The PDK used here is ASAP7 with modified .lib files: the timing, capacitance and power values were changed, while the .lef, .gds and wire RC files are unchanged. All results below are for the modified .lib, and differ from what the original PDK gives.

File: src/rtl/mul_sequencer.sv
// Multiply-instruction sequencer: reads operands over one RF read port, issues one
// multiplier request, writes back one or two words and optionally N/Z flags.
module mul_sequencer (
    input  logic        clk,
    input  logic        rst_n,
    input  logic        i_start,
    input  logic        i_long,
    input  logic        i_sign,
    input  logic        i_acc,
    input  logic        i_setf,
    input  logic [3:0]  i_rd,
    input  logic [3:0]  i_rn,
    input  logic [3:0]  i_rs,
    input  logic [3:0]  i_rm,
    output logic [3:0]  o_rf_raddr,
    input  logic [31:0] i_rf_rdata,
    output logic        o_rf_we,
    output logic [3:0]  o_rf_waddr,
    output logic [31:0] o_rf_wdata,
    output logic        o_mul_vld,
    output logic        o_mul_sign,
    output logic [31:0] o_mul_op1,
    output logic [31:0] o_mul_op2,
    output logic [63:0] o_mul_acc,
    input  logic [63:0] i_mul_result,
    input  logic        i_flush,
    output logic        o_busy,
    output logic        o_done,
    output logic        o_flag_vld,
    output logic        o_flag_n,
    output logic        o_flag_z
);

    typedef enum logic [3:0] {
        IDLE, RD_M, RD_S, RD_A0, RD_A1, ISSUE, EXEC, WB_LO, WB_HI
    } state_t;

    state_t      state;
    logic        long_r, sign_r, acc_r, setf_r;
    logic [3:0]  rd_r, rn_r, rs_r;
    logic [31:0] op1_r, op2_r, acc_lo_r, hi_r;
    logic        we_q, vld_q, done_q, flag_vld_q, flag_n_q, flag_z_q;

    // Write-enable style outputs are registered, then killed combinationally by a flush.
    assign o_rf_we    = we_q & ~i_flush;
    assign o_mul_vld  = vld_q & ~i_flush;
    assign o_done     = done_q & ~i_flush;
    assign o_flag_vld = flag_vld_q & ~i_flush;

    // Low-word data and short-op flags exist only while the multiplier result is on the bus.
    always_comb begin
        o_rf_wdata = '0;
        o_flag_n   = flag_n_q;
        o_flag_z   = flag_z_q;
        if (state == WB_LO) begin
            o_rf_wdata = i_mul_result[31:0];
            if (!long_r) begin
                o_flag_n = i_mul_result[31];
                o_flag_z = (i_mul_result[31:0] == 32'd0);
            end
        end else if (state == WB_HI) begin
            o_rf_wdata = hi_r;
        end
    end

    always_ff @(posedge clk or negedge rst_n) begin
        if (!rst_n) begin
            state      <= IDLE;
            long_r     <= 1'b0;
            sign_r     <= 1'b0;
            acc_r      <= 1'b0;
            setf_r     <= 1'b0;
            rd_r       <= '0;
            rn_r       <= '0;
            rs_r       <= '0;
            op1_r      <= '0;
            op2_r      <= '0;
            acc_lo_r   <= '0;
            hi_r       <= '0;
            o_rf_raddr <= '0;
            o_rf_waddr <= '0;
            o_mul_sign <= 1'b0;
            o_mul_op1  <= '0;
            o_mul_op2  <= '0;
            o_mul_acc  <= '0;
            o_busy     <= 1'b0;
            we_q       <= 1'b0;
            vld_q      <= 1'b0;
            done_q     <= 1'b0;
            flag_vld_q <= 1'b0;
            flag_n_q   <= 1'b0;
            flag_z_q   <= 1'b0;
        end else begin
            o_rf_raddr <= '0;
            o_rf_waddr <= '0;
            we_q       <= 1'b0;
            vld_q      <= 1'b0;
            done_q     <= 1'b0;
            flag_vld_q <= 1'b0;
            if (i_flush) begin
                state  <= IDLE;
                o_busy <= 1'b0;
            end else begin
                case (state)
                    IDLE: if (i_start) begin
                        long_r     <= i_long;
                        sign_r     <= i_long & i_sign;
                        acc_r      <= i_acc;
                        setf_r     <= i_setf;
                        rd_r       <= i_rd;
                        rn_r       <= i_rn;
                        rs_r       <= i_rs;
                        o_rf_raddr <= i_rm;
                        o_busy     <= 1'b1;
                        state      <= RD_M;
                    end
                    RD_M: begin
                        o_rf_raddr <= rs_r;
                        state      <= RD_S;
                    end
                    RD_S: begin
                        op1_r <= i_rf_rdata;
                        if (acc_r) begin
                            // Rn and RdLo share the i_rn field, so both accumulate kinds read it here.
                            o_rf_raddr <= rn_r;
                            state      <= RD_A0;
                        end else begin
                            state <= ISSUE;
                        end
                    end
                    RD_A0: begin
                        op2_r <= i_rf_rdata;
                        if (long_r) begin
                            o_rf_raddr <= rd_r;
                            state      <= RD_A1;
                        end else begin
                            state <= ISSUE;
                        end
                    end
                    RD_A1: begin
                        acc_lo_r <= i_rf_rdata;
                        state    <= ISSUE;
                    end
                    ISSUE: begin
                        o_mul_op1  <= op1_r;
                        o_mul_op2  <= acc_r ? op2_r : i_rf_rdata;
                        o_mul_sign <= sign_r;
                        if (!acc_r)
                            o_mul_acc <= '0;
                        else if (long_r)
                            o_mul_acc <= {i_rf_rdata, acc_lo_r};
                        else
                            o_mul_acc <= {32'd0, i_rf_rdata};
                        vld_q <= 1'b1;
                        state <= EXEC;
                    end
                    EXEC: begin
                        we_q       <= 1'b1;
                        o_rf_waddr <= long_r ? rn_r : rd_r;
                        done_q     <= ~long_r;
                        flag_vld_q <= ~long_r & setf_r;
                        state      <= WB_LO;
                    end
                    WB_LO: begin
                        hi_r <= i_mul_result[63:32];
                        if (long_r) begin
                            flag_n_q   <= i_mul_result[63];
                            flag_z_q   <= (i_mul_result == 64'd0);
                            we_q       <= 1'b1;
                            o_rf_waddr <= rd_r;
                            done_q     <= 1'b1;
                            flag_vld_q <= setf_r;
                            state      <= WB_HI;
                        end else begin
                            flag_n_q <= i_mul_result[31];
                            flag_z_q <= (i_mul_result[31:0] == 32'd0);
                            o_busy   <= 1'b0;
                            state    <= IDLE;
                        end
                    end
                    WB_HI: begin
                        o_busy <= 1'b0;
                        state  <= IDLE;
                    end
                    default: begin
                        o_busy <= 1'b0;
                        state  <= IDLE;
                    end
                endcase
            end
        end
    end

endmodule

File: config.mk
export PLATFORM = asap7
export DESIGN_NAME = mul_sequencer
export DESIGN_NICKNAME = d
export VERILOG_FILES = /design/src/rtl/mul_sequencer.sv
export SDC_FILE = /design/constraint.sdc
export NUM_CORES = 1
export LEC_CHECK = 0
export BUFFER_PORTS_ARGS = -buffer_cell BUFx3_ASAP7_75t_R
export CORE_ASPECT_RATIO = 0.6
export CORE_UTILIZATION = 57
export CORNER = TC
export CTS_CLUSTER_DIAMETER = 10
export DETAILED_ROUTE_END_ITERATION = 8
export GPL_TIMING_DRIVEN = 0
export PLACE_DENSITY = 0.81
export SYNTH_ARGS = -nofsm -noshare
export SYNTH_HDL_FRONTEND = slang
export SYNTH_SLANG_ARGS = --single-unit
export TC_NLDM_LIB_FILES = /design/modified/asap7sc7p5t_AO_RVT_TT_nldm_211120.lib /design/modified/asap7sc7p5t_INVBUF_RVT_TT_nldm_220122.lib /design/modified/asap7sc7p5t_OA_RVT_TT_nldm_211120.lib /design/modified/asap7sc7p5t_SIMPLE_RVT_TT_nldm_211120.lib /design/modified/asap7sc7p5t_SEQ_RVT_TT_nldm_220123.lib
File: constraint.sdc
# times in ps, capacitances in fF
create_clock -name clk -period 340 [get_ports clk]
set_clock_uncertainty 20 [all_clocks]
set_input_delay 34 -clock clk [delete_from_list [all_inputs] [get_ports clk]]
set_output_delay 34 -clock clk [all_outputs]
set_load 0.5 [all_outputs]
File: asap7_excerpts/config.mk
# Excerpt of asap7/config.mk
# A value set with ?= is a default, which the design's own settings replace.
export DONT_USE_CELLS          = *x1p*_ASAP7* *xp*_ASAP7*
export DONT_USE_CELLS          += SDF* ICG*
export PLACE_DENSITY ?= 0.60
export MIN_ROUTING_LAYER       ?= M2
export MIN_CLK_ROUTING_LAYER   ?= M4
export MAX_ROUTING_LAYER       ?= M7
File: asap7_excerpts/tech.lef
# Excerpt of asap7/lef/asap7_tech_1x_201209.lef
LAYER M1
  TYPE ROUTING ;
  DIRECTION VERTICAL ;
  PITCH 0.036 ;
  WIDTH 0.018 ;
END M1
LAYER M2
  TYPE ROUTING ;
  DIRECTION HORIZONTAL ;
  WIDTH 0.018 ;
  PITCH 0.045 0.036 ;
END M2
LAYER M3
  TYPE ROUTING ;
  DIRECTION VERTICAL ;
  PITCH 0.036 ;
  WIDTH 0.018 ;
END M3
LAYER M4
  TYPE ROUTING ;
  DIRECTION HORIZONTAL ;
  PITCH 0.048 ;
  WIDTH 0.024 ;
END M4
LAYER M5
  TYPE ROUTING ;
  DIRECTION VERTICAL ;
  PITCH 0.048 ;
  WIDTH 0.024 ;
END M5
LAYER M6
  TYPE ROUTING ;
  DIRECTION HORIZONTAL ;
  PITCH 0.064 ;
  WIDTH 0.032 ;
END M6
LAYER M7
  TYPE ROUTING ;
  DIRECTION VERTICAL ;
  PITCH 0.064 ;
  WIDTH 0.032 ;
  TYPE ROUTING ;
  DIRECTION VERTICAL ;
END M7
# Excerpt of asap7/lef/asap7sc7p5t_28_R_1x_220121a.lef
SITE asap7sc7p5t
  CLASS CORE ;
  SIZE 0.054 BY 0.270 ;
END asap7sc7p5t
File: asap7_excerpts/setRC.tcl
# Excerpt of asap7/setRC.tcl
# Resistance in kohm and capacitance in fF, per um of wire. Final timing uses extracted values instead.
set_layer_rc -layer M2 -resistance 4.62311E-02 -capacitance 1.84542E-01
set_layer_rc -layer M3 -resistance 3.63251E-02 -capacitance 1.53955E-01
set_layer_rc -layer M4 -resistance 2.03083E-02 -capacitance 1.89434E-01
set_layer_rc -layer M5 -resistance 1.93005E-02 -capacitance 1.71593E-01
set_layer_rc -layer M6 -resistance 1.18619E-02 -capacitance 1.76146E-01
set_layer_rc -layer M7 -resistance 1.25311E-02 -capacitance 1.47030E-01
set_wire_rc -signal -resistance 3.23151E-02 -capacitance 1.73323E-01
set_wire_rc -clock -resistance 5.13971E-02 -capacitance 1.44549E-01
File: asap7_excerpts/modified/cells.lib
/* Modified .lib (not the original ASAP7 values) */
/* An excerpt, not the whole library; the values are the modified ones that the flow read. Cells:
   for some kinds of gate, the type with the most total area after synthesis (run 1). It also covers
   part of the worst setup path after layout (run 1). Some of that path's arcs have their delay
   table, with only the index points near the path's slews and loads. Of an arc's conditions, only
   those that set its delay on the path are kept. Further tables are examples, with their first few
   index points only. All files have the units and conditions of the first. Everything else is left
   out. */
/* /design/modified/asap7sc7p5t_AO_RVT_TT_nldm_211120.lib (modified) */
library (asap7sc7p5t_AO_RVT_TT_nldm_211120) {
  delay_model : table_lookup;
  capacitive_load_unit (1,ff);
  leakage_power_unit : "1pW";
  time_unit : "1ps";
  voltage_unit : "1V";
  nom_voltage : 0.7;
  lu_table_template (delay_template_7x7_x1) {
    variable_1 : input_net_transition;
    variable_2 : total_output_net_capacitance;
  }
  power_lut_template (power_template_7x7_x1) {
    variable_1 : input_transition_time;
    variable_2 : total_output_net_capacitance;
  }
  cell (AO21x1_ASAP7_75t_R) {
    area : 0.08748;
    leakage_power () {
      value : 188.066;
    }
    pin (Y) {
      direction : output;
      function : "(A1 * A2) + (B)";
      internal_power () {
        related_pin : "B";
        when : "(!A1 * !A2)";
        rise_power (power_template_7x7_x1) {
          index_1 ("5, 10");
          index_2 ("0.72, 1.44");
          values ( \
            "0.0717611, 0.0746395", \
            "0.0688075, 0.0715233" \
          );
        }
      }
    }
    pin (A1) {
      direction : input;
      capacitance : 0.483742;
    }
    pin (A2) {
      direction : input;
      capacitance : 0.495917;
    }
    pin (B) {
      direction : input;
      capacitance : 0.496541;
    }
  }
  cell (AO32x1_ASAP7_75t_R) {
    area : 0.11664;
    pin (Y) {
      direction : output;
      function : "(A1 * A2 * A3) + (B1 * B2)";
      timing () {
        related_pin : "A3";
        timing_sense : positive_unate;
        timing_type : combinational;
        when : "(A1 * A2 * B1 * !B2)";
        cell_fall (delay_template_7x7_x1) {
          index_1 ("20, 40, 80");
          index_2 ("0.72, 1.44");
          values ( \
            "36.6338, 40.3565", \
            "42.2085, 45.9336", \
            "51.2348, 55.1517" \
          );
        }
      }
    }
    pin (A1) {
      direction : input;
      capacitance : 0.437087;
    }
    pin (A2) {
      direction : input;
      capacitance : 0.362679;
    }
    pin (A3) {
      direction : input;
      capacitance : 0.404834;
    }
    pin (B1) {
      direction : input;
      capacitance : 0.385454;
    }
    pin (B2) {
      direction : input;
      capacitance : 0.348986;
    }
  }
}
/* /design/modified/asap7sc7p5t_INVBUF_RVT_TT_nldm_220122.lib (modified) */
library (asap7sc7p5t_INVBUF_RVT_TT_nldm_211120) {
  lu_table_template (delay_template_7x7_x1) {
    variable_1 : input_net_transition;
    variable_2 : total_output_net_capacitance;
  }
  cell (BUFx2_ASAP7_75t_R) {
    area : 0.0729;
    leakage_power () {
      value : 294.68;
    }
    pin (Y) {
      direction : output;
      function : "A";
    }
    pin (A) {
      direction : input;
      capacitance : 0.464823;
    }
  }
  cell (BUFx3_ASAP7_75t_R) {
    area : 0.08748;
    pin (Y) {
      direction : output;
      function : "A";
      timing () {
        related_pin : "A";
        timing_sense : positive_unate;
        timing_type : combinational;
        cell_fall (delay_template_7x7_x1) {
          index_1 ("5, 10");
          index_2 ("1.44, 2.88, 5.76");
          values ( \
            "14.6428, 16.6027, 19.9104", \
            "16.133, 18.0984, 21.4048" \
          );
        }
      }
    }
    pin (A) {
      direction : input;
      capacitance : 0.547743;
    }
  }
  cell (BUFx6f_ASAP7_75t_R) {
    area : 0.1458;
    pin (Y) {
      direction : output;
      function : "A";
      timing () {
        related_pin : "A";
        timing_sense : positive_unate;
        timing_type : combinational;
        cell_fall (delay_template_7x7_x1) {
          index_1 ("20, 40");
          index_2 ("2.88, 5.76");
          values ( \
            "18.7092, 20.6614", \
            "24.0009, 26.05" \
          );
        }
      }
    }
    pin (A) {
      direction : input;
      capacitance : 1.0465;
    }
  }
  cell (INVx1_ASAP7_75t_R) {
    area : 0.04374;
    leakage_power () {
      value : 70.0876;
    }
    pin (Y) {
      direction : output;
      function : "!A";
      timing () {
        related_pin : "A";
        timing_sense : negative_unate;
        timing_type : combinational;
        cell_rise (delay_template_7x7_x1) {
          index_1 ("5, 10, 20");
          index_2 ("0.72, 1.44, 2.88");
          values ( \
            "5.73293, 8.16824, 12.9277", \
            "7.22047, 9.6412, 14.3697", \
            "9.62236, 12.6729, 17.5666" \
          );
        }
      }
    }
    pin (A) {
      direction : input;
      capacitance : 0.495942;
    }
  }
}
/* /design/modified/asap7sc7p5t_OA_RVT_TT_nldm_211120.lib (modified) */
library (asap7sc7p5t_OA_RVT_TT_nldm_211120) {
  lu_table_template (delay_template_7x7_x1) {
    variable_1 : input_net_transition;
    variable_2 : total_output_net_capacitance;
  }
  cell (OA211x2_ASAP7_75t_R) {
    area : 0.11664;
    leakage_power () {
      value : 239.253;
    }
    pin (Y) {
      direction : output;
      function : "(A1 * B * C) + (A2 * B * C)";
      timing () {
        related_pin : "A1";
        timing_sense : positive_unate;
        timing_type : combinational;
        cell_rise (delay_template_7x7_x1) {
          index_1 ("5, 10, 20");
          index_2 ("1.44, 2.88, 5.76");
          values ( \
            "27.3517, 31.7045, 38.9721", \
            "28.8166, 33.175, 40.4339", \
            "32.0346, 36.3771, 43.6147" \
          );
        }
      }
    }
    pin (A1) {
      direction : input;
      capacitance : 0.473449;
    }
    pin (A2) {
      direction : input;
      capacitance : 0.501401;
    }
    pin (B) {
      direction : input;
      capacitance : 0.381998;
    }
    pin (C) {
      direction : input;
      capacitance : 0.39232;
    }
  }
}
/* /design/modified/asap7sc7p5t_SIMPLE_RVT_TT_nldm_211120.lib (modified) */
library (asap7sc7p5t_SIMPLE_RVT_TT_nldm_211120) {
  lu_table_template (delay_template_7x7_x1) {
    variable_1 : input_net_transition;
    variable_2 : total_output_net_capacitance;
  }
  power_lut_template (power_template_7x7_x1) {
    variable_1 : input_transition_time;
    variable_2 : total_output_net_capacitance;
  }
  cell (AND3x1_ASAP7_75t_R) {
    area : 0.08748;
    leakage_power () {
      value : 273.06;
    }
    pin (Y) {
      direction : output;
      function : "(A * B * C)";
      timing () {
        related_pin : "C";
        timing_sense : positive_unate;
        timing_type : combinational;
        cell_fall (delay_template_7x7_x1) {
          index_1 ("5, 10");
          index_2 ("1.44, 2.88, 5.76");
          values ( \
            "13.6213, 17.3554, 24.5516", \
            "15.011, 18.756, 25.9429" \
          );
        }
      }
    }
    pin (A) {
      direction : input;
      capacitance : 0.448214;
    }
    pin (B) {
      direction : input;
      capacitance : 0.420291;
    }
    pin (C) {
      direction : input;
      capacitance : 0.41974;
    }
  }
  cell (NAND2x1_ASAP7_75t_R) {
    area : 0.08748;
    leakage_power () {
      value : 236.3;
    }
    pin (Y) {
      direction : output;
      function : "(!A) + (!B)";
      timing () {
        related_pin : "A";
        timing_sense : negative_unate;
        timing_type : combinational;
        cell_rise (delay_template_7x7_x1) {
          index_1 ("5, 10");
          index_2 ("0.72, 1.44");
          values ( \
            "9.02808, 11.6069", \
            "10.5205, 13.184" \
          );
        }
      }
    }
    pin (A) {
      direction : input;
      capacitance : 0.792146;
    }
    pin (B) {
      direction : input;
      capacitance : 0.792265;
    }
  }
  cell (NOR2x1_ASAP7_75t_R) {
    area : 0.08748;
    leakage_power () {
      value : 217.466;
    }
    pin (Y) {
      direction : output;
      function : "(!A * !B)";
      timing () {
        related_pin : "A";
        timing_sense : negative_unate;
        timing_type : combinational;
        cell_rise (delay_template_7x7_x1) {
          index_1 ("5, 10, 20");
          index_2 ("0.72, 1.44, 2.88");
          values ( \
            "13.2945, 17.3134, 25.2307", \
            "15.4483, 19.4989, 27.4574", \
            "18.8679, 23.3752, 31.3764" \
          );
        }
      }
      internal_power () {
        related_pin : "B";
        rise_power (power_template_7x7_x1) {
          index_1 ("5, 10, 20");
          index_2 ("0.72, 1.44");
          values ( \
            "0.150533, 0.153484", \
            "0.145761, 0.1503", \
            "0.142484, 0.144903" \
          );
        }
      }
    }
    pin (A) {
      direction : input;
      capacitance : 1.00136;
    }
    pin (B) {
      direction : input;
      capacitance : 1.01718;
    }
  }
  cell (OR4x1_ASAP7_75t_R) {
    area : 0.10206;
    leakage_power () {
      value : 212.296;
    }
    pin (Y) {
      direction : output;
      function : "(A) + (B) + (C) + (D)";
      timing () {
        related_pin : "A";
        timing_sense : positive_unate;
        timing_type : combinational;
        cell_rise (delay_template_7x7_x1) {
          index_1 ("5, 10, 20");
          index_2 ("0.72, 1.44");
          values ( \
            "16.6007, 20.3715", \
            "18.6854, 22.4384", \
            "22.2707, 26.0259" \
          );
        }
      }
    }
    pin (A) {
      direction : input;
      capacitance : 0.554443;
    }
    pin (B) {
      direction : input;
      capacitance : 0.513225;
    }
    pin (C) {
      direction : input;
      capacitance : 0.509433;
    }
    pin (D) {
      direction : input;
      capacitance : 0.527526;
    }
  }
  cell (TIEHIx1_ASAP7_75t_R) {
    area : 0.04374;
    leakage_power () {
      value : 2.24469;
    }
    pin (H) {
      direction : output;
      function : "1";
    }
  }
  cell (XNOR2x2_ASAP7_75t_R) {
    area : 0.16038;
    leakage_power () {
      value : 465.978;
    }
    pin (Y) {
      direction : output;
      function : "(A * B) + (!A * !B)";
      timing () {
        related_pin : "A";
        timing_sense : positive_unate;
        timing_type : combinational;
        when : "B";
        cell_rise (delay_template_7x7_x1) {
          index_1 ("5, 10, 20");
          index_2 ("1.44, 2.88, 5.76");
          values ( \
            "23.9082, 27.943, 34.8722", \
            "25.1688, 29.2031, 36.1336", \
            "27.6232, 31.6442, 38.5489" \
          );
        }
      }
    }
    pin (A) {
      direction : input;
      capacitance : 0.797577;
    }
    pin (B) {
      direction : input;
      capacitance : 0.771085;
    }
  }
}
/* /design/modified/asap7sc7p5t_SEQ_RVT_TT_nldm_220123.lib (modified) */
library (asap7sc7p5t_SEQ_RVT_TT_nldm_220123) {
  lu_table_template (delay_template_7x7) {
    variable_1 : input_net_transition;
    variable_2 : total_output_net_capacitance;
  }
  power_lut_template (passive_power_template_7x1) {
    variable_1 : input_transition_time;
  }
  cell (DFFASRHQNx1_ASAP7_75t_R) {
    area : 0.37908;
    leakage_power () {
      value : 496.315;
    }
    pin (QN) {
      direction : output;
      function : "IQN";
      timing () {
        related_pin : "CLK";
        timing_sense : non_unate;
        timing_type : rising_edge;
        cell_fall (delay_template_7x7) {
          index_1 ("10, 20");
          index_2 ("1.44, 2.88");
          values ( \
            "49.6821, 57.2247", \
            "52.47, 60.0141" \
          );
        }
      }
    }
    pin (CLK) {
      direction : input;
      capacitance : 0.486044;
      internal_power () {
        when : "(!D * !RESETN * !SETN * !QN)";
        rise_power (passive_power_template_7x1) {
          index_1 ("5, 10, 20");
          values ( \
            "0.242983, 0.240338, 0.235897" \
          );
        }
      }
    }
    pin (D) {
      direction : input;
      capacitance : 0.589763;
    }
    pin (RESETN) {
      direction : input;
      capacitance : 0.776779;
    }
    pin (SETN) {
      direction : input;
      capacitance : 1.13342;
    }
    ff (IQN,IQNN) {
      clear : "!SETN";
      clocked_on : "CLK";
      next_state : "!D";
      preset : "!RESETN";
    }
  }
}
(results with the modified .lib)
; ---- Word-level counts from Yosys, hierarchy flattened
; Index checks and enable logic that the tools add are counted.
[word_totals]
reg_bits = 292
mem_bits_rw = 0
n_memories = 0
output_inout_bits = 176
rom_bits = 0
word_cells = 94
inputBits = 120
latchBits = 0
[op_classes]
muxes = 39
magnitude_cmp = 0
n_eq_ne = 11
multipliers = 0
shift = 0
n_addsub = 0
reduce_logical = 11
bitwise_logic = 8
div_mod_pow = 0
[ops]
columns = op, n
row1 = $mux 64, 2
row2 = $mux 32, 3
row3 = $logic_not 64->1, 1
row4 = $mux 4, 9
row5 = $logic_not 32->1, 1
row6 = $pmux 4 s8, 1
row7 = $mux 1, 17
row8 = $eq 4x3->1 const B, 4
row9 = $pmux 4 s4, 1
row10 = $reduce_and 2->1, 5
row11 = $eq 4x2->1 const B, 2
row12 = $pmux 4 s2, 1
row13 = $and 1x1->1, 6
row14 = $ne 3x3->1 const B, 2
row15 = $pmux 1 s2, 3
row16 = $reduce_and 3->1, 2
row17 = $reduce_or 6->1, 1
row18 = $eq 4x1->1 const B, 1
row19 = $eq 4x4->1 const B, 1
row20 = $logic_not 4->1, 1
row21 = $mux 3, 1
row22 = $pmux 1 s3, 1
row23 = $ne 2x1->1 const B, 1
row24 = $not 1->1, 2

; ---- Depth between registers and ports, before layout
; Gate-level depths: netlist (run 1).
[logic_depth]
word_depth = 4
depth_mapped = 10
depth_no_buf = 6

; ---- Worst setup path after synthesis (run 1)
; OpenSTA, ideal clock, no wires.
[synth_path]
path_type = reg-to-reg
from = register state[3]
to = register o_mul_acc[54]
setup_ps = 16.7
synth_period_minus_slack_ps = 286.3
t_arrival_ps = 249.6
slack_ps = 53.7
path_buffers = 4
path_stages_with_launch = 11
required_time_ps = 303.3
cell_sequence = DFFASRHQNx1 > BUFx6f > INVx3 > OR3x1 > OR3x1 > BUFx3 > INVx3 > BUFx6f > BUFx6f > AND3x1 > AO21x1
[synth_between]
elab_chain_len = 2
[synth_lines]
columns = element, line_no
row1 = from (decl), 38  ; state_t state;
row2 = from (signal assigned), 68  ; state <= IDLE;
row3 = from (signal assigned), 101  ; state <= IDLE;
row4 = from (signal assigned), 115  ; state <= RD_M;
row5 = $eq 4x3->1, 104  ; case (state)
row6 = $reduce_and 2->1 (no source line), n/a
row7 = to (signal assigned), 151  ; o_mul_acc <= {i_rf_rdata, acc_lo_r};
row8 = to (signal assigned), 153  ; o_mul_acc <= {32'd0, i_rf_rdata};
row9 = to (decl), 24  ; output logic [63:0] o_mul_acc,
; Every way passes these cells.
; A chain may end at the register's enable or synchronous reset.

; ---- Final worst setup path (run 1)
[layout_path]
from = register state[2]
to = output port o_rf_wdata[30]
[layout_between]
elab_chain_len = 3
elab_cells_between_ends = 4
cone_classes = eq/ne: 2 / mux: 2
[layout_lines]
columns = element, line_no
row1 = $eq 4x4->1, 61  ; end else if (state == WB_HI) begin
row2 = $mux 32, 61
row3 = $mux 32 *, 55  ; if (state == WB_LO) begin
row4 = to (decl), 19  ; output logic [31:0] o_rf_wdata,
; Every way passes the cells marked *; elsewhere a longest branch is shown, timed or not.

; ---- Cells and area after synthesis (run 1), for the excerpt's cell types
[synth_cells_by_type]
columns = lib_cell, n, area_um2
row1 = DFFASRHQNx1, 292, 110.691
row2 = AO21x1, 244, 21.345
row3 = NOR2x1, 148, 12.947
row4 = BUFx2, 117, 8.529
row5 = INVx1, 184, 8.048
row6 = NAND2x1, 74, 6.474
row7 = AND3x1, 72, 6.299
row8 = OA211x2, 36, 4.199
row9 = AO32x1, 33, 3.849
row10 = OR4x1, 13, 1.327
row11 = BUFx3, 8, 0.700
row12 = BUFx6f, 3, 0.437
row13 = XNOR2x2, 1, 0.160
row14 = TIEHIx1, 1, 0.044
row15 = types not in the excerpt (17), 149, 15.892
row16 = all cells, 1375, 200.942

; ---- Worst setup path after layout (run 1), arc by arc
; Loads are pin plus wire capacitance. Wire resistance can move a delay away from a plain table lookup.
[layout_path_start]
path_type = reg-to-output
launch_clock_arrival_ps = 70.7
[layout_path_arcs]
columns = lib_cell, arc, edges, wire_delay_in_ps, input_transition_ps, fanout, load_cap_fF, cell_delay_ps, out_arrival_ps
row1 = DFFASRHQNx1, CLK to QN, rise to fall, 0.0, 13.5, 4, 2.82, 57.8, 128.5
row2 = BUFx6f, A to Y, fall to fall, 0.1, 31.5, 7, 3.93, 22.3, 151.0
row3 = AND3x1, C to Y, fall to fall, 0.2, 9.0, 6, 4.99, 23.3, 174.4
row4 = BUFx2, A to Y, fall to fall, 1.1, 29.8, 10, 6.52, 31.4, 206.9
row5 = AO32x1, A3 to Y, fall to fall, 1.0, 25.3, 1, 1.16, 40.3, 248.2
row6 = BUFx2, A to Y, fall to fall, 0.2, 16.0, 1, 0.73, 18.4, 266.7
row7 = BUFx3, A to Y, fall to fall, 0.1, 6.4, 1, 0.66, 14.0, 280.8
[layout_capture]
t_arrival_ps = 280.8
required_time_ps = 286.0
slack_ps = 5.2

(results with the modified .lib)
==> flow_summary.ini, run 1 <==
[critical_path]
worst-path-buf-inv = 4
criticalPathCategory = reg -> out
critPathMostFrequentCell = BUFx2_ASAP7_75t_R
worst_ep_required_time_ps = 286
critical_path_arrival_ps = 281
critical_path.max_stage_delay_ps = 58
regToRegSetupSlack_ps = 5
start_kind = flip-flop
critical_path_peak_fanout = 10
reg2reg_from = state[0]
cp_cell_sequence = BUFx6f, AND3x1, BUFx2, AO32x1, BUFx2, BUFx3
ff2ff_path_depth = 8
crit-reg2reg-capture = hi_r[24]
slowest_stage = DFFASRHQNx1_ASAP7_75t_R
timing.critical_path.max_delay_family = buffers and inverters
critical_path.endpoint_type = primary output

[run_status]
status = finished, final reports clean

[global_routing]
grt_max_degree = 115
globalRouteTotalUtil = 0.152
grt_pass1_vias = 15392
wire_length_of_the_first_global_routing_pass_um = 8510
grt_remaining_overflow = 0

[cells_and_area]
finalNetCount = 2373
syn_to_final_growth_pct = 34.2
multi_input_area_um2 = 72.6
seq_area_um2 = 111
final_common_cell = BUFx2_ASAP7_75t_R
antennaDiodeCount = 0
fill_cells = 1638
layout-drive-gt1-share = 0.373
layout_common_cells = BUFx2_ASAP7_75t_R, BUFx3_ASAP7_75t_R, DFFASRHQNx1_ASAP7_75t_R, TIEHIx1_ASAP7_75t_R, AO21x1_ASAP7_75t_R
finish.utilization = 0.779

[sta]
fmaxAchievable_mhz = 2990
period_needed_ps = 335
slew_viol_final = 0
timing.final.hold_violations = 0
hold_slack_ps = 0.476
slew_headroom = 0.332
layout_worst_path_cycle_share = 0.985
setup_violations = 0
timing.final.ws_setup_ps = 5.18
timing.setup.tns_ps = 0
worst_pin_slew_ps = 214

[pwr]
internal_power_mw = 1.76
power.sequential.fraction = 0.509
comb_power_share = 0.309
power.density_nw_per_um2 = 10300
power_frac_clock = 0.182
p_total_mw = 2.79
swShare = 0.368
worst_vdd_rail_ir_drop_mv = 4.00
leakage_nw = 419
power.net_switching_mw = 1.03

[worst_hold_path]
timing.hold.worst_path_depth = 5
hold-path-endpoint = o_mul_op2[21]
min_path_type = in -> reg
min-delay-start = i_rf_rdata[21]

[placement]
dpl_worst_slack_ps = 10.8
count_of_buffers_from_port_buffering = 294
dp.final_hpwl_um = 3780
place.gp.congestion = 0.611

[logic_synthesis]
synth_seq_cells = 292
syn_avg_cell_area_um2 = 0.146
yosysWarnings = 1
synth_top_area_cell = DFFASRHQNx1_ASAP7_75t_R
synth_cell_type_count = 31
yosys-top-cells-area = DFFASRHQNx1_ASAP7_75t_R, AO21x1_ASAP7_75t_R, NOR2x1_ASAP7_75t_R
share_of_synthesized_area_occupied_by_flip_flops_and_latches = 0.551
synth.top_cell.area_share = 0.551
netlist_area_um2 = 201
synthesis.instances = 1375

[route]
dr_wl_m4_um = 955
detail_route.iter0.violations = 534
via_density_per_instance = 7.34
overall_routed_net_length_um = 5690
num_vias = 17368
drtPass1Iterations = 4
drtAntennaViolNets = 0
m2Wirelength_um = 1830
detail_route.drc_violations = 0
wl_per_cell_um = 2.40
wl_m3_um = 2620

[floorplan]
initial_utilization = 0.580
design.die.area_um2 = 434
die_width_um = 26.2
rows = 53
dieHeight_um = 16.5
core_area_um2 = 346
io_pins = 296

[clock_network]
cts.htree.levels = 1
cts_sinks = 292
tritoncts.num_buffers = 17
tritoncts_clock_tree = built
cts-root-to-sink-buffers = 3
clock_tree.root_cell = BUFx8_ASAP7_75t_R
clock_latency_ps = 72
clkTransAtPathRegs_ps = 16

[flow_run]
maxCapViolations = 0
[kinds of logic (layout without fill, tap and decap cells)]
group,after synthesis,after routing,share of synthesized area
compound gates,399,399,0.195
xor+xnor,1,1,0.000798
flops,292,292,0.551
buf+inv,314,908,0.0889
simple gates,368,368,0.164
other cells,1,292,0.000218
[what timing repair did]
item	4_1_cts	5_1_grt
setup endpoints to repair	34	35
hold buffers	256	8
cloned	0	0
endpoints found under the hold margin	325	10
pin swaps	0	2
setup buffers	2	7
[worst max path at each step]
stage	startpoint	to	slack, ps	cells past startpoint
after floorplan	state[3]	o_mul_acc[54]	54	10
after global placement	rst_n	o_mul_op1[15]	-74	1
after detailed placement	i_mul_result[16]	o_flag_z	11	7
after CTS	state[1]	o_rf_wdata[17]	-3	7
after global routing	state[0]	o_rf_wdata[20]	-2	7
final	state[2]	o_rf_wdata[30]	5	6
[Yosys cell counts (all sizes together)]
cell type  count
DFFASRHQN    292
AO21         246
INV          186
NOR2         149
BUF          128
NAND2         74
AND3          72
AOI21         37
OA211         36
OA21          36
AND2          35
AO32          33
OR4           14
OR5            9
OR3            7
AND5           4
OA22           4
OA222          3
OAI21          3
AND4           2
OR2            2
AOI211         1
TIEHI          1
XNOR2          1
[power groups by stage]
| stage | Combinational, mW | Clock (mW) | Sequential [mW] |
|---|---|---|---|
| global placement | 0.778 | 0 | 1.43 |
| global route | 0.908 | 0.533 | 1.44 |
| floorplan | 0.546 | 0 | 1.40 |
| CTS | 0.846 | 0.504 | 1.42 |
| detailed placement | 0.795 | 0 | 1.43 |
| finish | 0.861 | 0.508 | 1.42 |
[per-stage QoR]
stage,instances,instance area [um^2]
after floorplan,1666,214
after global placement,2066,242
after detailed placement,2068,243
after CTS,2351,268
after global routing,2366,270
final,2366,270
[layout make-up]
class | count | area share
tie | 292 | 0.0474
timing repair buffer | 569 | 0.174
tap | 106 | 0.0115
multi-input combinational | 768 | 0.269
inverter | 186 | 0.0304
buffer | 127 | 0.0371
sequential | 292 | 0.410
clock buffer | 17 | 0.0186
clock inverter | 9 | 0.00184
[sequential cells by signal, indices dropped and copies added, names as in the netlist, 32 cells and up]
signal / cells
hi_r: 32
acc_lo_r: 32
o_mul_acc: 64
op1_r: 32
o_mul_op2: 32
o_mul_op1: 32
op2_r: 32
[metal layers]
metal  global-route usage  part of all wire
M7                      0                 0
M6                      0           0.00070
M5                 0.0388             0.047
M4                 0.0430              0.17
M3                  0.291              0.46
M2                  0.382              0.32
[worst reg2reg max path: stages (launching register included)]
cell and delay (ps):
DFFASRHQNx1_ASAP7_75t_R 54, BUFx3_ASAP7_75t_R 23, OR2x6_ASAP7_75t_R 34, OR4x2_ASAP7_75t_R 70, BUFx2_ASAP7_75t_R 34, BUFx2_ASAP7_75t_R 30, AND2x2_ASAP7_75t_R 21, AO21x1_ASAP7_75t_R 24
BUFx2_ASAP7_75t_R 18
Power figures use the tool's default switching activity.
==> run 2: changes to the inputs <==
--- a/config.mk
+++ b/config.mk
@@ -6,8 +6,10 @@
 export NUM_CORES = 1
 export LEC_CHECK = 0
 export BUFFER_PORTS_ARGS = -buffer_cell BUFx3_ASAP7_75t_R
+export CELL_PAD_IN_SITES_DETAIL_PLACEMENT = 2
+export CELL_PAD_IN_SITES_GLOBAL_PLACEMENT = 2
 export CORE_ASPECT_RATIO = 0.6
-export CORE_UTILIZATION = 57
+export CORE_UTILIZATION = 38
 export CORNER = TC
 export CTS_CLUSTER_DIAMETER = 10
 export DETAILED_ROUTE_END_ITERATION = 8
(results with the modified .lib)
==> flow_summary.ini, run 2 (synthesized netlist as in run 1, its figures left out) <==
[run_status]
status = finished, violations left
violations = negative setup slack

[floorplan]
io_pins = 296
die_width_um = 31.7
dieHeight_um = 19.8
core_area_um2 = 520
design.die.area_um2 = 628
initial_utilization = 0.386
rows = 65

[cells_and_area]
fill_cells = 3605
layout_common_cells = BUFx2_ASAP7_75t_R, BUFx3_ASAP7_75t_R, DFFASRHQNx1_ASAP7_75t_R, TIEHIx1_ASAP7_75t_R, AO21x1_ASAP7_75t_R
finalNetCount = 2388
layout-drive-gt1-share = 0.381
final_common_cell = BUFx2_ASAP7_75t_R
antennaDiodeCount = 0
max_flop_register = o_mul_acc
largest_register_ff_count = 64
syn_to_final_growth_pct = 36.7

[placement]
count_of_buffers_from_port_buffering = 294
place.gp.congestion = 0.589
dp.final_hpwl_um = 4560

[clock_network]
clock_tree.root_cell = BUFx8_ASAP7_75t_R
clock_latency_ps = 76
cts.htree.levels = 1
tritoncts.num_buffers = 18
tritoncts_clock_tree = built
cts_sinks = 292
cts-root-to-sink-buffers = 3
clkTransAtPathRegs_ps = 18

[critical_path]
reg2reg_from = state[0]
critical_path.endpoint_type = primary output
crit_path_start = state[1]
critical_path_peak_fanout = 7
start_kind = flip-flop
worst_ep_required_time_ps = 286
critical_path_arrival_ps = 292
criticalPathCategory = reg -> out

[sta]
timing.setup.tns_ps = -45.6
timing.final.ws_setup_ps = -6.48
setup_violations = 22
timing.final.hold_violations = 0
period_needed_ps = 346
layout_worst_path_cycle_share = 1.02
slew_viol_final = 0
fmaxAchievable_mhz = 2890
slew_headroom = 0.315
grt_setup_unrepaired = yes
worst_pin_slew_ps = 219

[route]
dr_wl_m4_um = 669
wl_per_cell_um = 2.85
num_vias = 17485
drtAntennaViolNets = 0
overall_routed_net_length_um = 6970
detail_route.drc_violations = 0
drtPass1Iterations = 4
via_density_per_instance = 7.16
m2Wirelength_um = 2740
detail_route.iter0.violations = 381
wl_m3_um = 3290

[global_routing]
grt_remaining_overflow = 0
grt_pass1_vias = 16547
globalRouteTotalUtil = 0.130
grt_max_degree = 100
wire_length_of_the_first_global_routing_pass_um = 10100

[pwr]
worst_vdd_rail_ir_drop_mv = 3.64
leakage_nw = 431
p_total_mw = 2.88
power.density_nw_per_um2 = 10500

[flow_run]
maxCapViolations = 0

[worst_hold_path]
min-delay-start = i_rf_rdata[0]
min_path_type = in -> reg
==> run 2: changes by cell type in the layout (fill, tap and decap cells not counted), sizes merged <==
cell | previous run | this run
BUF | 713 | 729
CKINVDC | 0 | 1
INV | 195 | 198
==> run 2: metrics by stage <==
stage	cells	utilization	instance area, um^2	hold WS (ps)	setup slack, ps
5_1_grt	2443	0.528	275	-1.38	-11.5
2_1_floorplan	1666	-	214	-3.57	53.7
4_1_cts	2435	0.525	273	0.0339	1.28
6_report	2443	0.528	275	1.74	-6.48
3_5_place_dp	2126	0.472	246	20.0	9.82
3_3_place_gp	2123	0.469	244	29.3	-93.9
==> run 2: cell type report <==
cell class | count | area, um^2 | area share
buffer | 127 | 10.6 | 0.0385
clock buffer | 19 | 5.66 | 0.0206
sequential | 292 | 111 | 0.403
tap | 163 | 4.75 | 0.0173
clock inverter | 13 | 1.15 | 0.00419
timing repair buffer | 583 | 48.3 | 0.176
inverter | 186 | 8.19 | 0.0298
tie | 292 | 12.8 | 0.0465
multi-input combinational | 768 | 72.6 | 0.264
==> run 2: critical path, stage by stage, from the launching register on <==
cell	delay, ps
DFFASRHQNx1_ASAP7_75t_R	61
BUFx6f_ASAP7_75t_R	24
NOR2x2_ASAP7_75t_R	15
AND3x4_ASAP7_75t_R	29
BUFx3_ASAP7_75t_R	20
AO32x1_ASAP7_75t_R	29
BUFx2_ASAP7_75t_R	19
BUFx3_ASAP7_75t_R	15
==> run 2: per-layer routing <==
layer,GRT usage,vias up,part of all wire
M6,0,0,0
M7,0,-,0
M3,0.256,1220,0.47
M2,0.328,10007,0.39
M4,0.0254,275,0.096
M5,0.0275,4,0.039
M1,-,5979,-
==> run 2: where the power goes <==
group / total, mW / switching (mW) / internal, mW
logic: 0.889 / 0.490 / 0.399
registers: 1.43 / 0.212 / 1.21
clock network: 0.561 / 0.376 / 0.186
total: 2.88 / 1.08 / 1.80
==> run 2: worst paths after layout <==
kind / depth (start not counted) / to / slack, ps
min in group asynchronous: 4 / rd_r[2] / 3
worst min-delay path: 4 / acc_lo_r[0] / 2
worst max-delay path: 7 / o_rf_wdata[0] / -6
worst min register to register: 1 / o_mul_op2[1] / 29
max in group asynchronous: 6 / op1_r[16] / 62
worst max register to register: 8 / hi_r[19] / -2
==> run 2: what timing repair did <==
action / 4_1_cts / 5_1_grt
hold endpoints to repair: 439 / 2
hold buffers: 273 / 2
gates cloned: 0 / 1
setup endpoints to repair: 34 / 54
setup buffers: 5 / 5
pin swaps: 1 / 3
resized for setup: 13 / 30
==> run 3: changes to the inputs <==
--- a/config.mk
+++ b/config.mk
@@ -9,12 +9,14 @@
 export CELL_PAD_IN_SITES_DETAIL_PLACEMENT = 2
 export CELL_PAD_IN_SITES_GLOBAL_PLACEMENT = 2
 export CORE_ASPECT_RATIO = 0.6
+export CORE_MARGIN = 1
 export CORE_UTILIZATION = 38
 export CORNER = TC
 export CTS_CLUSTER_DIAMETER = 10
 export DETAILED_ROUTE_END_ITERATION = 8
 export GPL_TIMING_DRIVEN = 0
 export PLACE_DENSITY = 0.81
+export REMOVE_ABC_BUFFERS = 1
 export SYNTH_ARGS = -nofsm -noshare
 export SYNTH_HDL_FRONTEND = slang
 export SYNTH_SLANG_ARGS = --single-unit
==> constraint.sdc (replaced) <==
# times in ps, capacitances in fF
create_clock -name clk -period 340 [get_ports clk]
set_clock_uncertainty 20 [all_clocks]
set_input_delay 34 -clock clk [delete_from_list [all_inputs] [get_ports clk]]
set_output_delay 34 -clock clk [all_outputs]
set_load 5 [all_outputs]
(results with the modified .lib)
==> flow_summary.ini, run 3 (synthesized netlist as in run 1, its figures left out) <==
[run_status]
status = finished, violations left
violations = negative setup slack

[worst_hold_path]
hold-path-endpoint = hi_r[17]
min_path_type = in -> reg
timing.hold.worst_path_depth = 5
min-delay-start = i_mul_result[49]

[critical_path]
crit-reg2reg-capture = op1_r[8]
ff2ff_path_depth = 7
regToRegSetupSlack_ps = 0.2
reg2reg_from = state[1]
critical_path.endpoint_type = primary output
slowest_stage = DFFASRHQNx1_ASAP7_75t_R
critPathMostFrequentCell = BUFx6f_ASAP7_75t_R
cp_cell_sequence = BUFx6f, BUFx6f, AND3x4, AO32x1, BUFx3
worst_ep_required_time_ps = 286
critical_path.max_stage_delay_ps = 60
critical_path_arrival_ps = 289
criticalPathCategory = reg -> out
start_kind = flip-flop
critical_path_peak_fanout = 33

[sta]
setup_violations = 1
timing.final.hold_violations = 0
grt_setup_unrepaired = yes
worst_pin_slew_ps = 246
timing.setup.tns_ps = -2.89
fmaxAchievable_mhz = 2920
timing.final.ws_setup_ps = -2.89
layout_worst_path_cycle_share = 1.01
slew_viol_final = 0
slew_headroom = 0.231
period_needed_ps = 343

[clock_network]
tritoncts_clock_tree = built
clkTransAtPathRegs_ps = 21
cts.htree.levels = 1
cts_sinks = 292
tritoncts.num_buffers = 19
clock_tree.root_cell = BUFx8_ASAP7_75t_R
cts-root-to-sink-buffers = 3
clock_latency_ps = 77

[cells_and_area]
multi_input_area_um2 = 73.2
max_flop_register = o_mul_acc
finish.utilization = 0.535
layout_common_cells = BUFx2_ASAP7_75t_R, BUFx3_ASAP7_75t_R, DFFASRHQNx1_ASAP7_75t_R, TIEHIx1_ASAP7_75t_R, AO21x1_ASAP7_75t_R
final_common_cell = BUFx2_ASAP7_75t_R
finalNetCount = 2358
layout-drive-gt1-share = 0.375
fill_cells = 3544
seq_area_um2 = 111
antennaDiodeCount = 0
layout.cell_area.non_filler_um2 = 278
largest_register_ff_count = 64
syn_to_final_growth_pct = 38.4

[floorplan]
initial_utilization = 0.386
io_pins = 296
die_width_um = 31.7
rows = 65
dieHeight_um = 19.8
design.die.area_um2 = 628
core_area_um2 = 520

[route]
num_vias = 17206
m2Wirelength_um = 2410
drtPass1Iterations = 4
detail_route.drc_violations = 0
detail_route.iter0.violations = 523
overall_routed_net_length_um = 6810
via_density_per_instance = 7.13
wl_m3_um = 3490
wl_per_cell_um = 2.82
drtAntennaViolNets = 0
dr_wl_m4_um = 613

[placement]
count_of_buffers_from_port_buffering = 295
post_dp_cell_area_um2 = 242
dp.final_hpwl_um = 3740
place.gp.congestion = 0.566

[pwr]
worst_vdd_rail_ir_drop_mv = 3.48
leakage_nw = 444
power.density_nw_per_um2 = 11500

[global_routing]
globalRouteTotalUtil = 0.126
grt_max_degree = 99
wire_length_of_the_first_global_routing_pass_um = 9970
grt_pass1_vias = 16734
grt_remaining_overflow = 0

[flow_run]
maxCapViolations = 0
==> run 3: changes by cell type in the layout (fill, tap and decap cells not counted), moves of 2 or more <==
| cell | before | now |
|---|---|---|
| AND3x4_ASAP7_75t_R | 1 | 3 |
| BUFx10_ASAP7_75t_R | 0 | 2 |
| BUFx12_ASAP7_75t_R | 0 | 4 |
| BUFx12f_ASAP7_75t_R | 2 | 13 |
| BUFx16f_ASAP7_75t_R | 16 | 18 |
| BUFx2_ASAP7_75t_R | 371 | 319 |
| BUFx3_ASAP7_75t_R | 321 | 314 |
| BUFx6f_ASAP7_75t_R | 11 | 16 |
| CKINVDCx5p33_ASAP7_75t_R | 0 | 2 |
| INVx1_ASAP7_75t_R | 185 | 182 |
| INVx2_ASAP7_75t_R | 6 | 3 |
| INVx5_ASAP7_75t_R | 0 | 4 |
==> run 3: per-layer routing <==
layer	vias to the layer above	part of all wire	track usage
M1	5928	-	-
M2	9849	0.35	0.280
M3	1156	0.51	0.276
M4	273	0.090	0.0288
M5	0	0.043	0.0278
M6	0	0	0
M7	-	0	0
==> run 3: worst max path at each step <==
stage	start	endpoint	slack, ps
2_1_floorplan	state[3]	o_mul_op2[0]	-527
3_3_place_gp	state[3]	o_mul_op2[0]	-953
3_5_place_dp	state[3]	o_mul_acc[7]	-99
4_1_cts	state[1]	o_flag_z	-8
5_1_grt	state[2]	o_rf_wdata[2]	-10
6_report	state[2]	o_rf_wdata[2]	-3
==> run 3: critical path, delay by kind of cell (launching register included) <==
family,cells,cell delay [ps]
AOI/OAI and AO/OA,1,46
buffers and inverters,3,61
DFF,1,60
and+or+nand+nor,1,30
==> run 3: final cells by class <==
| class | count | area share |
|---|---|---|
| Inverter | 186 | 0.0310 |
| Sequential cell | 292 | 0.398 |
| Multi-Input combinational cell | 771 | 0.263 |
| Timing Repair Buffer | 674 | 0.215 |
| Tap cell | 163 | 0.0171 |
| Clock inverter | 15 | 0.00912 |
| Clock buffer | 19 | 0.0203 |
| Timing Repair inverter | 2 | 0.000891 |
| Tie cell | 292 | 0.0459 |
==> run 3: per-stage QoR <==
step	instances	hold WS, ps	power [mW]	setup slack [ps]
floorplan	1538	-3.57	2.16	-527
detailed placement	2028	29.3	2.48	-98.9
finish	2414	1.18	3.19	-2.89
global route	2414	-0.00205	3.30	-9.79
global placement	1996	29.2	2.44	-953
CTS	2398	0.0349	3.16	-8.25
==> run 3: repair_timing <==
item                       CTS  global route
setup endpoints to repair  206           140
pin swaps                    5            33
setup buffers               11            14
cloned                       5             2
hold endpoints to repair   346             0
hold buffers               320             0
==> run 3: power breakdown <==
part / leakage [nW] / total (mW) / internal [mW] / switching [mW]
Clock: 21.9 / 0.609 / 0.198 / 0.411
Sequential: 85.4 / 1.43 / 1.21 / 0.212
Combinational: 337 / 1.15 / 0.422 / 0.728
Total: 444 / 3.19 / 1.83 / 1.35
